==> src/rtl/vitals_sample_scheduler.sv <==
// ---------------------------------------------------------------------------
// vitals_sample_scheduler
//
// Purpose:
//    This block captures the raw heartbeat, temperature and motion readings
//    at regular intervals. The capture comes from a free-running period
//    counter, or from an on-demand force request. The block then hands the
//    three values to the monitor core as one-cycle data/valid strobes, in
//    the fixed order heartbeat, temperature, motion. Strobes are separated
//    by GAP idle cycles, and a round_done pulse closes each round. One
//    request that arrives during a round is held in a pending slot. A
//    further request during that round is dropped and sets the sticky
//    overrun flag.
//
// Parameters:
//    PERIOD  enabled cycles between periodic rounds (>= 4 + 2*GAP)
//    GAP     idle cycles between consecutive strobes (0 allowed)
//    DW      sample width
//
// Ports:
//    clk                 system clock, rising edge
//    reset               asynchronous, active-low reset
//    enable              periodic sampling enable
//    force_sample        single-cycle request for an immediate round
//    hb_raw/temp_raw/motion_raw           raw sensor values
//    heartbeat_data/temperature_data/motion_data    sampled values
//    heartbeat_valid/temperature_valid/motion_valid one-cycle strobes
//    round_done          one-cycle pulse after the motion strobe
//    busy                round in progress or request pending
//    overrun             sticky: a request was dropped
// ---------------------------------------------------------------------------
module vitals_sample_scheduler #(
   parameter int PERIOD = 100,
   parameter int GAP    = 2,
   parameter int DW     = 8
) (
   input  logic          clk,
   input  logic          reset,
   input  logic          enable,
   input  logic          force_sample,
   input  logic [DW-1:0] hb_raw,
   input  logic [DW-1:0] temp_raw,
   input  logic [DW-1:0] motion_raw,
   output logic [DW-1:0] heartbeat_data,
   output logic [DW-1:0] temperature_data,
   output logic [DW-1:0] motion_data,
   output logic          heartbeat_valid,
   output logic          temperature_valid,
   output logic          motion_valid,
   output logic          round_done,
   output logic          busy,
   output logic          overrun
);

   localparam int            CW       = $clog2(PERIOD);
   localparam logic [CW-1:0] CNT_MAX  = CW'(PERIOD - 1);
   localparam int            GW       = (GAP > 1) ? $clog2(GAP) : 1;
   localparam logic [GW-1:0] GAP_LOAD = GW'((GAP > 0) ? GAP - 1 : 0);

   typedef enum logic [2:0] {
      IDLE,
      SEND_HB,
      GAP1,
      SEND_TEMP,
      GAP2,
      SEND_MOT,
      DONE
   } state_t;

   state_t          state_reg;
   logic [CW-1:0]   period_cnt_reg;
   logic [GW-1:0]   gap_cnt_reg;
   logic            pending_reg;
   logic            overrun_reg;
   logic [DW-1:0]   temp_shadow_reg;
   logic [DW-1:0]   mot_shadow_reg;
   logic [DW-1:0]   hb_data_reg;
   logic [DW-1:0]   temp_data_reg;
   logic [DW-1:0]   mot_data_reg;
   logic            hb_valid_reg;
   logic            temp_valid_reg;
   logic            mot_valid_reg;
   logic            round_done_reg;

   logic            tick;
   logic            request;

   // A tick and a force in the same cycle are one request.
   assign tick    = enable && (period_cnt_reg == CNT_MAX);
   assign request = tick || force_sample;

   // The period counter runs only while enabled. It snaps back to 0 when
   // disabled, so re-enabling always waits a full PERIOD.
   always_ff @(posedge clk or negedge reset) begin
      if (!reset) begin
         period_cnt_reg <= '0;
      end else if (!enable) begin
         period_cnt_reg <= '0;
      end else if (period_cnt_reg == CNT_MAX) begin
         period_cnt_reg <= '0;
      end else begin
         period_cnt_reg <= period_cnt_reg + 1'b1;
      end
   end

   // Round sequencer. Each strobe is raised on the edge that enters the
   // matching SEND state, so valid and data line up with that state. The
   // heartbeat output register also acts as the heartbeat shadow, because
   // it is loaded on the capture edge itself.
   always_ff @(posedge clk or negedge reset) begin
      if (!reset) begin
         state_reg       <= IDLE;
         gap_cnt_reg     <= '0;
         pending_reg     <= 1'b0;
         overrun_reg     <= 1'b0;
         temp_shadow_reg <= '0;
         mot_shadow_reg  <= '0;
         hb_data_reg     <= '0;
         temp_data_reg   <= '0;
         mot_data_reg    <= '0;
         hb_valid_reg    <= 1'b0;
         temp_valid_reg  <= 1'b0;
         mot_valid_reg   <= 1'b0;
         round_done_reg  <= 1'b0;
      end else begin
         hb_valid_reg   <= 1'b0;
         temp_valid_reg <= 1'b0;
         mot_valid_reg  <= 1'b0;
         round_done_reg <= 1'b0;

         case (state_reg)
            IDLE: begin
               if (request || pending_reg) begin
                  hb_data_reg     <= hb_raw;
                  temp_shadow_reg <= temp_raw;
                  mot_shadow_reg  <= motion_raw;
                  hb_valid_reg    <= 1'b1;
                  state_reg       <= SEND_HB;
                  // The pending request is served now. A new request in
                  // the same cycle takes over the slot rather than being lost.
                  pending_reg     <= pending_reg && request;
               end
            end
            SEND_HB: begin
               if (GAP == 0) begin
                  temp_data_reg  <= temp_shadow_reg;
                  temp_valid_reg <= 1'b1;
                  state_reg      <= SEND_TEMP;
               end else begin
                  gap_cnt_reg <= GAP_LOAD;
                  state_reg   <= GAP1;
               end
            end
            GAP1: begin
               if (gap_cnt_reg == '0) begin
                  temp_data_reg  <= temp_shadow_reg;
                  temp_valid_reg <= 1'b1;
                  state_reg      <= SEND_TEMP;
               end else begin
                  gap_cnt_reg <= gap_cnt_reg - 1'b1;
               end
            end
            SEND_TEMP: begin
               if (GAP == 0) begin
                  mot_data_reg  <= mot_shadow_reg;
                  mot_valid_reg <= 1'b1;
                  state_reg     <= SEND_MOT;
               end else begin
                  gap_cnt_reg <= GAP_LOAD;
                  state_reg   <= GAP2;
               end
            end
            GAP2: begin
               if (gap_cnt_reg == '0) begin
                  mot_data_reg  <= mot_shadow_reg;
                  mot_valid_reg <= 1'b1;
                  state_reg     <= SEND_MOT;
               end else begin
                  gap_cnt_reg <= gap_cnt_reg - 1'b1;
               end
            end
            SEND_MOT: begin
               round_done_reg <= 1'b1;
               state_reg      <= DONE;
            end
            DONE: begin
               state_reg <= IDLE;
            end
            default: begin
               state_reg <= IDLE;
            end
         endcase

         // During a round, the first request waits in the pending slot.
         // A second request is dropped and flagged.
         if ((state_reg != IDLE) && request) begin
            if (pending_reg) begin
               overrun_reg <= 1'b1;
            end else begin
               pending_reg <= 1'b1;
            end
         end
      end
   end

   assign heartbeat_data    = hb_data_reg;
   assign temperature_data  = temp_data_reg;
   assign motion_data       = mot_data_reg;
   assign heartbeat_valid   = hb_valid_reg;
   assign temperature_valid = temp_valid_reg;
   assign motion_valid      = mot_valid_reg;
   assign round_done        = round_done_reg;
   assign busy              = (state_reg != IDLE) || pending_reg;
   assign overrun           = overrun_reg;

endmodule

==> config.mk <==
export PLATFORM = ihp-sg13g2
export DESIGN_NAME = vitals_sample_scheduler
export DESIGN_NICKNAME = d
export VERILOG_FILES = /design/src/rtl/vitals_sample_scheduler.sv
export SDC_FILE = /design/constraint.sdc
export NUM_CORES = 1
export LEC_CHECK = 0
export ABC_CLOCK_PERIOD_IN_PS = 3000
export BUFFER_PORTS_ARGS = -buffer_cell sg13g2_buf_2
export CAP_MARGIN = 10
export CELL_PAD_IN_SITES_DETAIL_PLACEMENT = 0
export CELL_PAD_IN_SITES_GLOBAL_PLACEMENT = 1
export CORE_ASPECT_RATIO = 0.8
export CORE_MARGIN = 30
export CORE_UTILIZATION = 48
export CTS_CLUSTER_SIZE = 4
export DETAILED_ROUTE_END_ITERATION = 12
export PLACE_DENSITY_LB_ADDON = 0.3
export SETUP_SLACK_MARGIN = 0.3
export SYNTH_ARGS = -nofsm -noshare
export SYNTH_HDL_FRONTEND = slang
export SYNTH_SLANG_ARGS = --single-unit
==> constraint.sdc <==
create_clock -name clk -period 3 [get_ports clk]
set_input_delay 0 -clock clk [delete_from_list [all_inputs] [get_ports clk]]
set_output_delay 0 -clock clk [all_outputs]
set_load 0.1 [all_outputs]
==> out/metrics.cfg, run 1 <==
[global_routing]
grt_max_degree=17
grt_pass1_wl_mm=12.1
grt_usage_pct=4.85
antenna_found_initial=0
first_global_vias=1696
grt-ovfl-total=0

[detailed_routing]
vias=1501
wl_per_cell_um=29.4
route.metal3.wl_mm=3.30
wl_metal4_um=50
ant_nets=0
via_per_inst=5.46
drt_iter0_markers=66
drt-metal2-wl_mm=4.72
drcViolationCount=0
routed_wl_mm=8.08
dr.pass1.iters=4

[clocking]
cts-root-buf=buf_4
clock-sinks=57
h-tree-depth=4
clk_path_buf_depth=2
clk_latency_ns=0.32
clk_pin_slew_worst_paths_ns=0.03
cts_made_buffers=17
post_cts.repair.setup_buffers=0
cts_tree=built

[run_status]
failed_checks=fanout limit
run_status=complete, but fails checks

[power_and_ir_drop]
peakVddDrop_mv=5.95
pwr_density_cell_mw_per_mm2=625
p_leak_nw=243
total_power_mw=3.47

[critical_path]
worstPathRequired_ns=3.20
worst-path-max-fanout=7
cp_data_arrival_time_ns=1.65
crit_path_end_kind=flop
crit_type=flop to flop
worstSetupStartpointType=flop

[logic_synthesis]
syn_area_per_cell_um2=26.6
ys_seq_elements=57
synth-simple-area-share_pct=7.16
synth_top_cell_by_area=dfrbpq_1
ys_seq_area_share_pct=66.4
synth-xor-area-share_pct=2.07
yosys-top-cells-area=dfrbpq_1 66%, mux2_1 15%, mux2_2 2.4%
syn-cell-area_mm2=0.00421
synthMuxAreaShare_pct=17.5
synth_comb_area_leader=multiplexers
synth_compound_area_share_pct=2.67
synth_top_area_share_pct=66.4
synth_cell_types=24
syn-num-nets=186
yosys_warnings=1
synthCells=158

[floorplan]
coreArea_mm2=0.00866
nWellTaps=0
rows=22
die_y_um=144
ioPinCount=58
dieArea_mm2=0.0237
start_util_pct=48.6
die_w_um=165

[sta]
hold_viol_final=0
fin_crit_ns=1.45
fin_skew_ns=0.00399
finalCritPeriodShare_pct=48.3
slew_viol_final=0
setup_viol=0
tightest_slew_ns=0.235
fin_setup_tns_ns=0
rsz0062_at_grt=false
drv_fanout=1
maxSlewHeadroom_pct=90.6
max_freq_mhz=690

[final_layout]
syn_to_final_growth_pct=32.0
seq_area_mm2=0.00279
layout_common_cells=57 x dfrbpq_1, 57 x buf_2, 35 x mux2_1
fill_cells=399
multi_input_area_mm2=0.00124
drive_above_1_share_pct=29.8
final_nets=298
fin_cells=275
n_antenna_cell=0

[min_path]
hold_class=input pin to asynchronous set/reset pin

[placed_design]
dp_cells=224
port_buffers=57
routabilityCongestion=0.548
hpwl_mm=6.15

[job]
drv_cap=0

## per-layer routing
metal / track usage, % / up-vias / part of all wire (%)
Metal5: 0 / - / 0
Metal4: 0 / 0 / 0.62
Metal3: 7.36 / 13 / 41
Metal2: 12.7 / 671 / 58
Metal1: - / 817 / -
## worst max-delay path, cell delays in order (launching register included)
cell	delay, ns
dfrbpq_1	0.21
and2_2	0.15
nand4_1	0.16
a21o_1	0.23
buf_1	0.20
buf_1	0.20
mux2_1	0.18
## what timing repair did
item / in CTS / in global routing
hold endpoints to repair: 35 / 0
hold buffers: 27 / 0
resized for setup: 0 / 0
## layout make-up
cell class	instances	area share, %
flip-flops and latches	57	50.3
multi-input cells	90	22.3
clock buffers	17	7.06
inverters	5	0.490
repair buffers	99	19.2
clock inverters	7	0.686
## where the power goes
group	total [mW]	internal, mW	switching (mW)
sequential	1.59	1.47	0.115
clock	0.622	0.407	0.214
combinational	1.26	0.404	0.854
## path summary, 6_finish.rpt
check	startpoint	to	slack [ns]	cells after the start
max	period_cnt_reg[0]	temp_shadow_reg[5]	1.55	6
min	reset	motion_valid	0.23	2
max reg2reg	period_cnt_reg[0]	temp_shadow_reg[5]	1.55	6
min reg2reg	period_cnt_reg[0]	period_cnt_reg[0]	0.29	1
max in group asynchronous	reset	temp_shadow_reg[7]	1.99	5
min in group clk	temp_raw[1]	temp_shadow_reg[1]	0.24	3
## Yosys cell counts
cell type,number
buf_1,2
buf_8,2
or3_2,1
and2_1,5
nor2_1,8
nor3_1,1
a221oi_1,2
mux2_1,35
xnor2_1,4
mux2_2,5
and2_2,1
or2_1,1
nand2b_1,2
nand2_1,6
dfrbpq_1,57
buf_16,2
nor2b_1,4
nand4_1,4
a21oi_1,2
o21ai_1,3
a21o_1,3
inv_1,5
xor2_1,2
nor2b_2,1
## through the flow
| stage | utilization (%) | hold slack (ns) | instance area [µm²] | worst slack (ns) |
|---|---|---|---|---|
| after global placement | 54.0 | 0.191 | 4680 | 1.63 |
| after CTS | 64.1 | 0.218 | 5550 | 1.53 |
| after detailed placement | 54.0 | 0.190 | 4680 | 1.55 |
| after floorplan | - | 0.0865 | 4210 | 1.98 |
| after global routing | 64.1 | 0.210 | 5550 | 1.43 |
| final | 64.1 | 0.234 | 5550 | 1.55 |
## cells by family (layout without fill, tap and decap cells)
logic type	after synthesis	after routing
and+or+nand+nor	34	34
xor gates and xnor gates	6	6
DFF	57	57
muxes	40	40
AOI/OAI and AO/OA	10	10
buffers and inverters	11	128
Power figures use the tool's default switching activity.
==> inputs of run 2 (changes only) <==
ABC_CLOCK_PERIOD_IN_PS = 1300   (was 3000)
CORE_UTILIZATION = 40   (was 48)
clock period = 1.3 ns   (was 3 ns; I/O delays follow)
==> run 2 against run 1 <==
Net effect:
- the run still ends with fanout limit unresolved
- clock power increased by 140%
- cell count increased by 7.3%
- setup slack got worse by 1.3 ns
- critical path type unchanged
- largest cell class unchanged
- largest power group unchanged
- highest routed layer unchanged
==> out/metrics.cfg, run 2 (synthesis results as in run 1) <==
[run_status]
run_status=complete, but fails checks
failed_checks=fanout limit

[floorplan]
die_w_um=175
start_util_pct=40.6
ioPinCount=58
dieArea_mm2=0.0265
coreArea_mm2=0.0104
die_y_um=152
nWellTaps=0
rows=24

[sta]
fin_setup_tns_ns=0
maxSlewHeadroom_pct=90.4
max_freq_mhz=950
drv_fanout=1
hold_viol_final=0
tightest_slew_ns=0.240
holdWs_ns=0.229
setup_viol=0
fin_crit_ns=1.05
fin_skew_ns=0.00286
rsz0062_at_grt=true
finalCritPeriodShare_pct=81.0
slew_viol_final=0

[critical_path]
r2r_cells=5
crit_type=flop to flop
crit_family=simple AND/OR/NAND/NOR gates
reg2reg_from=period_cnt_reg[5]
crit_buf_inv=1
path_cells=nor2b_2, nand4_1, a21o_2, buf_8, mux2_2
cpPeakStageDelay_ns=0.23
worstPathRequired_ns=1.51
crit_path_end_kind=flop
worst-path-max-fanout=8
worstSetupStartpointType=flop
reg2reg_to=temp_shadow_reg[6]
cp_data_arrival_time_ns=1.26
r2r_slack_ns=0.25
crit_path_top_delay_cell=a21o_2

[min_path]
worstHoldStart=motion_raw[0]
hold_end=mot_shadow_reg[0]
hold_class=input pin to flop
hold_depth=3

[final_layout]
syn_to_final_growth_pct=38.8
fill_cells=537
layout_common_cells=57 x buf_2, 51 x dfrbpq_1, 35 x mux2_1
n_antenna_cell=0
drive_above_1_share_pct=35.6
final_nets=311
mostFrequentLayoutCell=buf_2

[global_routing]
use_metal2_pct=9.93
metal4_usage_pct=0
grt-ovfl-total=0
grt_util_metal3_pct=7.28
grt_usage_pct=4.24
antenna_found_initial=0
grt_max_degree=17
first_global_vias=1816
grt_busiest_layer=Metal2
grt_pass1_wl_mm=12.2

[clocking]
cts_made_buffers=17
clk_pin_slew_worst_paths_ns=0.03
clock-sinks=57
cts_tree=built
clk_latency_ns=0.32
h-tree-depth=4
clk_path_buf_depth=2
cts-root-buf=buf_4

[power_and_ir_drop]
pwr_density_cell_mw_per_mm2=1410
clkPwrFrac_pct=18.4
switchingPower_mw=2.75
p_comb_share_pct=37.1
internal_power_mw=5.50
peakVddDrop_mv=12.6
p_leak_nw=334
power.share.sequential_pct=44.4
power_switching_share_pct=33.3

[placed_design]
routabilityCongestion=0.533
port_buffers=57
hpwl_mm=5.82

[detailed_routing]
dr.pass1.iters=4
ant_nets=0
via_per_inst=5.35
vias=1578
wl_per_cell_um=27.0
drcViolationCount=0
drt_iter0_markers=71
routed_wl_mm=7.97

[job]
drv_cap=0

## run 2: metal layers
metal	vias up	routed length [µm]
Metal1	852	-
Metal2	706	4260
Metal3	20	3640
Metal4	0	74
Metal5	-	0
## run 2: layout make-up
type,count,area (µm²),share of cell area [%]
flip-flops and latches,57,2800,48.0
repair buffers,112,1260,21.7
multi-input cells,90,1260,21.6
clock buffers,24,443,7.58
clock inverters,7,38.1,0.653
inverters,5,30.8,0.528
## run 2: through the flow
stage | area, µm² | util (%) | instances | setup WS (ns) | power [mW]
2_1_floorplan | 4210 | - | 158 | 0.292 | 6.09
3_3_place_gp | 4740 | 45.7 | 227 | 0.134 | 6.52
4_1_cts | 5800 | 56.0 | 292 | 0.241 | 8.30
6_report | 5840 | 56.3 | 295 | 0.247 | 8.25
5_1_grt | 5840 | 56.3 | 295 | 0.174 | 8.55
3_5_place_dp | 4740 | 45.7 | 227 | 0.0813 | 6.55
## run 2: worst max path at each step
| stage | startpoint | endpoint | slack (ns) | depth (start not counted) |
|---|---|---|---|---|
| 5_1_grt | period_cnt_reg[5] | heartbeat_data[7] | 0.17 | 5 |
| 2_1_floorplan | period_cnt_reg[0] | heartbeat_data[4] | 0.29 | 6 |
| 4_1_cts | period_cnt_reg[5] | temp_shadow_reg[5] | 0.24 | 5 |
| 6_report | period_cnt_reg[5] | temp_shadow_reg[6] | 0.25 | 5 |
| 3_3_place_gp | period_cnt_reg[0] | mot_shadow_reg[4] | 0.13 | 5 |
| 3_5_place_dp | period_cnt_reg[3] | temp_shadow_reg[6] | 0.08 | 5 |
## run 2: repair_timing
action / CTS / global route
setup buffers: 7 / 3
endpoints found under the hold margin: 38 / 0
resized for setup: 18 / 5
pin swaps: 3 / 3
setup endpoints to repair: 37 / 39
hold buffers: 27 / 0
## run 2: power by group through the flow
stage	Combinational, mW	Clock [mW]	Sequential, mW
4_1_cts	3.07	1.55	3.68
3_3_place_gp	2.84	0	3.69
3_5_place_dp	2.87	0	3.68
5_1_grt	3.20	1.62	3.72
2_1_floorplan	1.08	0	5.01
6_report	3.06	1.52	3.67
## run 2: worst min-delay path: cells and delay by family
family	cells	cell delay, ns
mux	1	0.08
buf+inv	2	0.41
==> inputs of run 3 (changes only) <==
ABC_CLOCK_PERIOD_IN_PS = 1100   (was 1300)
CORE_UTILIZATION = 45   (was 40)
clock period = 1.1 ns   (was 1.3 ns; I/O delays follow)
==> run 3 against run 2 <==
Net effect:
- the flow still finishes with violations (fanout limit)
- total power up 20%
- via count up 9.0%
- first-iteration DRC count rose by 35%
- setup slack got worse by 0.20 ns
- die area shrank 7.1%
- global-route usage rose by 0.55 points
==> out/metrics.cfg, run 3 (synthesis results as in run 1) <==
[floorplan]
die_w_um=168
ioPinCount=58
coreArea_mm2=0.00894
rows=22
start_util_pct=47.1
dieArea_mm2=0.0246
nWellTaps=0
die_y_um=146

[clocking]
clk_latency_ns=0.32
clock-sinks=57
cts-root-buf=buf_4
clk_pin_slew_worst_paths_ns=0.03
clk_path_buf_depth=2
cts_tree=built
cts_made_buffers=17
h-tree-depth=4

[sta]
setup_viol=0
hold_viol_final=0
rsz0062_at_grt=true
slew_viol_final=0
fin_setup_tns_ns=0
fin_skew_ns=0.00342
finalCritPeriodShare_pct=95.7
max_freq_mhz=949
tightest_slew_ns=0.234
fin_crit_ns=1.05
drv_fanout=1
maxSlewHeadroom_pct=90.7

[global_routing]
first_global_vias=1829
antenna_found_initial=0
grt-ovfl-total=0
grt_max_degree=17
grt_pass1_wl_mm=12.8
grt_usage_pct=4.79

[detailed_routing]
drcViolationCount=0
vias=1720
ant_nets=0
via_per_inst=5.51
drt_iter0_markers=96
dr.pass1.iters=4
route.metal3.wl_mm=3.90
drt-metal2-wl_mm=4.89
routed_wl_mm=8.93
wl_per_cell_um=28.6
wl_metal4_um=135

[final_layout]
seq_area_mm2=0.00280
drive_above_1_share_pct=35.9
fill_cells=382
layout_common_cells=60 x buf_2, 51 x dfrbpq_1, 40 x buf_1
multi_input_area_mm2=0.00127
final_nets=327
mostFrequentLayoutCell=buf_2
syn_to_final_growth_pct=43.0
n_antenna_cell=0

[critical_path]
worstSetupStartpointType=flop
worst-path-max-fanout=8
cp_data_arrival_time_ns=1.25
crit_type=flop to flop
worstPathRequired_ns=1.30
crit_path_end_kind=flop

[placed_design]
port_buffers=57
hpwl_mm=6.15
routabilityCongestion=0.564

[power_and_ir_drop]
power.share.sequential_pct=43.8
switchingPower_mw=3.33
pwr_density_cell_mw_per_mm2=1650
total_power_mw=9.92
power_switching_share_pct=33.6
p_comb_share_pct=38.0
clkPwrFrac_pct=18.2
p_leak_nw=243
internal_power_mw=6.59
peakVddDrop_mv=20.0

[job]
drv_cap=0

[run_status]
run_status=complete, but fails checks
failed_checks=fanout limit

[min_path]
hold_class=input pin to asynchronous set/reset pin

==> run 3: cell count changes in the layout (fill, tap and decap cells not counted), moves of 2 or more <==
| cell | previous run | this run |
|---|---|---|
| buf_4 | 4 | 2 |
| buf_2 | 57 | 60 |
| buf_1 | 27 | 40 |
| buf_8 | 21 | 24 |
==> run 3: power by group through the flow <==
stage               logic [mW]  clock network [mW]  registers, mW
CTS                       3.63                1.84           4.34
global placement          3.40                   0           4.31
finish                    3.77                1.81           4.34
global route              3.94                1.91           4.40
detailed placement        3.44                   0           4.35
floorplan                 1.29                   0           5.92
==> run 3: worst max-delay path, cell delays in order (launching register included) <==
cell,delay (ns)
dfrbpq_2,0.19
and2_2,0.11
nand4_1,0.16
a21o_2,0.22
buf_8,0.11
mux2_2,0.15
==> run 3: area by class of cell <==
class	instances	area share [%]
sequential	57	46.6
inverter	5	0.573
clock buffer	25	7.48
clock inverter	7	0.633
multi-input combinational	90	21.1
timing repair buffer	128	23.6
==> run 3: what timing repair did <==
action	4_1_cts	5_1_grt
hold buffers	27	0
pin swaps	4	7
hold endpoints to repair	35	0
endpoints found under the setup margin	48	48
setup buffers	7	14
resized for setup	16	14
==> run 3: worst paths after layout <==
check | cells after the start | slack (ns) | to | startpoint
setup / recovery | 5 | 0.05 | heartbeat_data[3] | period_cnt_reg[1]
hold / removal | 2 | 0.03 | state_reg[2] | reset
setup reg to reg | 5 | 0.05 | heartbeat_data[3] | period_cnt_reg[1]
hold reg to reg | 2 | 0.28 | overrun | overrun
max in group asynchronous | 4 | 0.61 | heartbeat_data[3] | reset
min in group clk | 6 | 0.13 | pending_reg | enable
==> run 3: per-stage QoR <==
stage               setup WS [ns]  hold slack (ns)  utilization, %  instances  cell area [µm²]
floorplan                  0.0916           0.0865               -        158             4220
global placement           0.0837            0.191            53.4        231             4770
detailed placement        0.00573            0.193            53.5        232             4780
CTS                        0.0703           0.0278            65.2        298             5830
global route             -0.00853           0.0319            67.3        312             6020
finish                     0.0468           0.0317            67.3        312             6020
==> run 3: metal layers <==
| layer | share of wire, % | GRT usage, % | vias to the layer above |
|---|---|---|---|
| Metal4 | 1.5 | 0.108 | 0 |
| Metal2 | 55 | 11.6 | 812 |
| Metal5 | 0 | 0 | - |
| Metal1 | - | - | 882 |
| Metal3 | 44 | 7.84 | 26 |
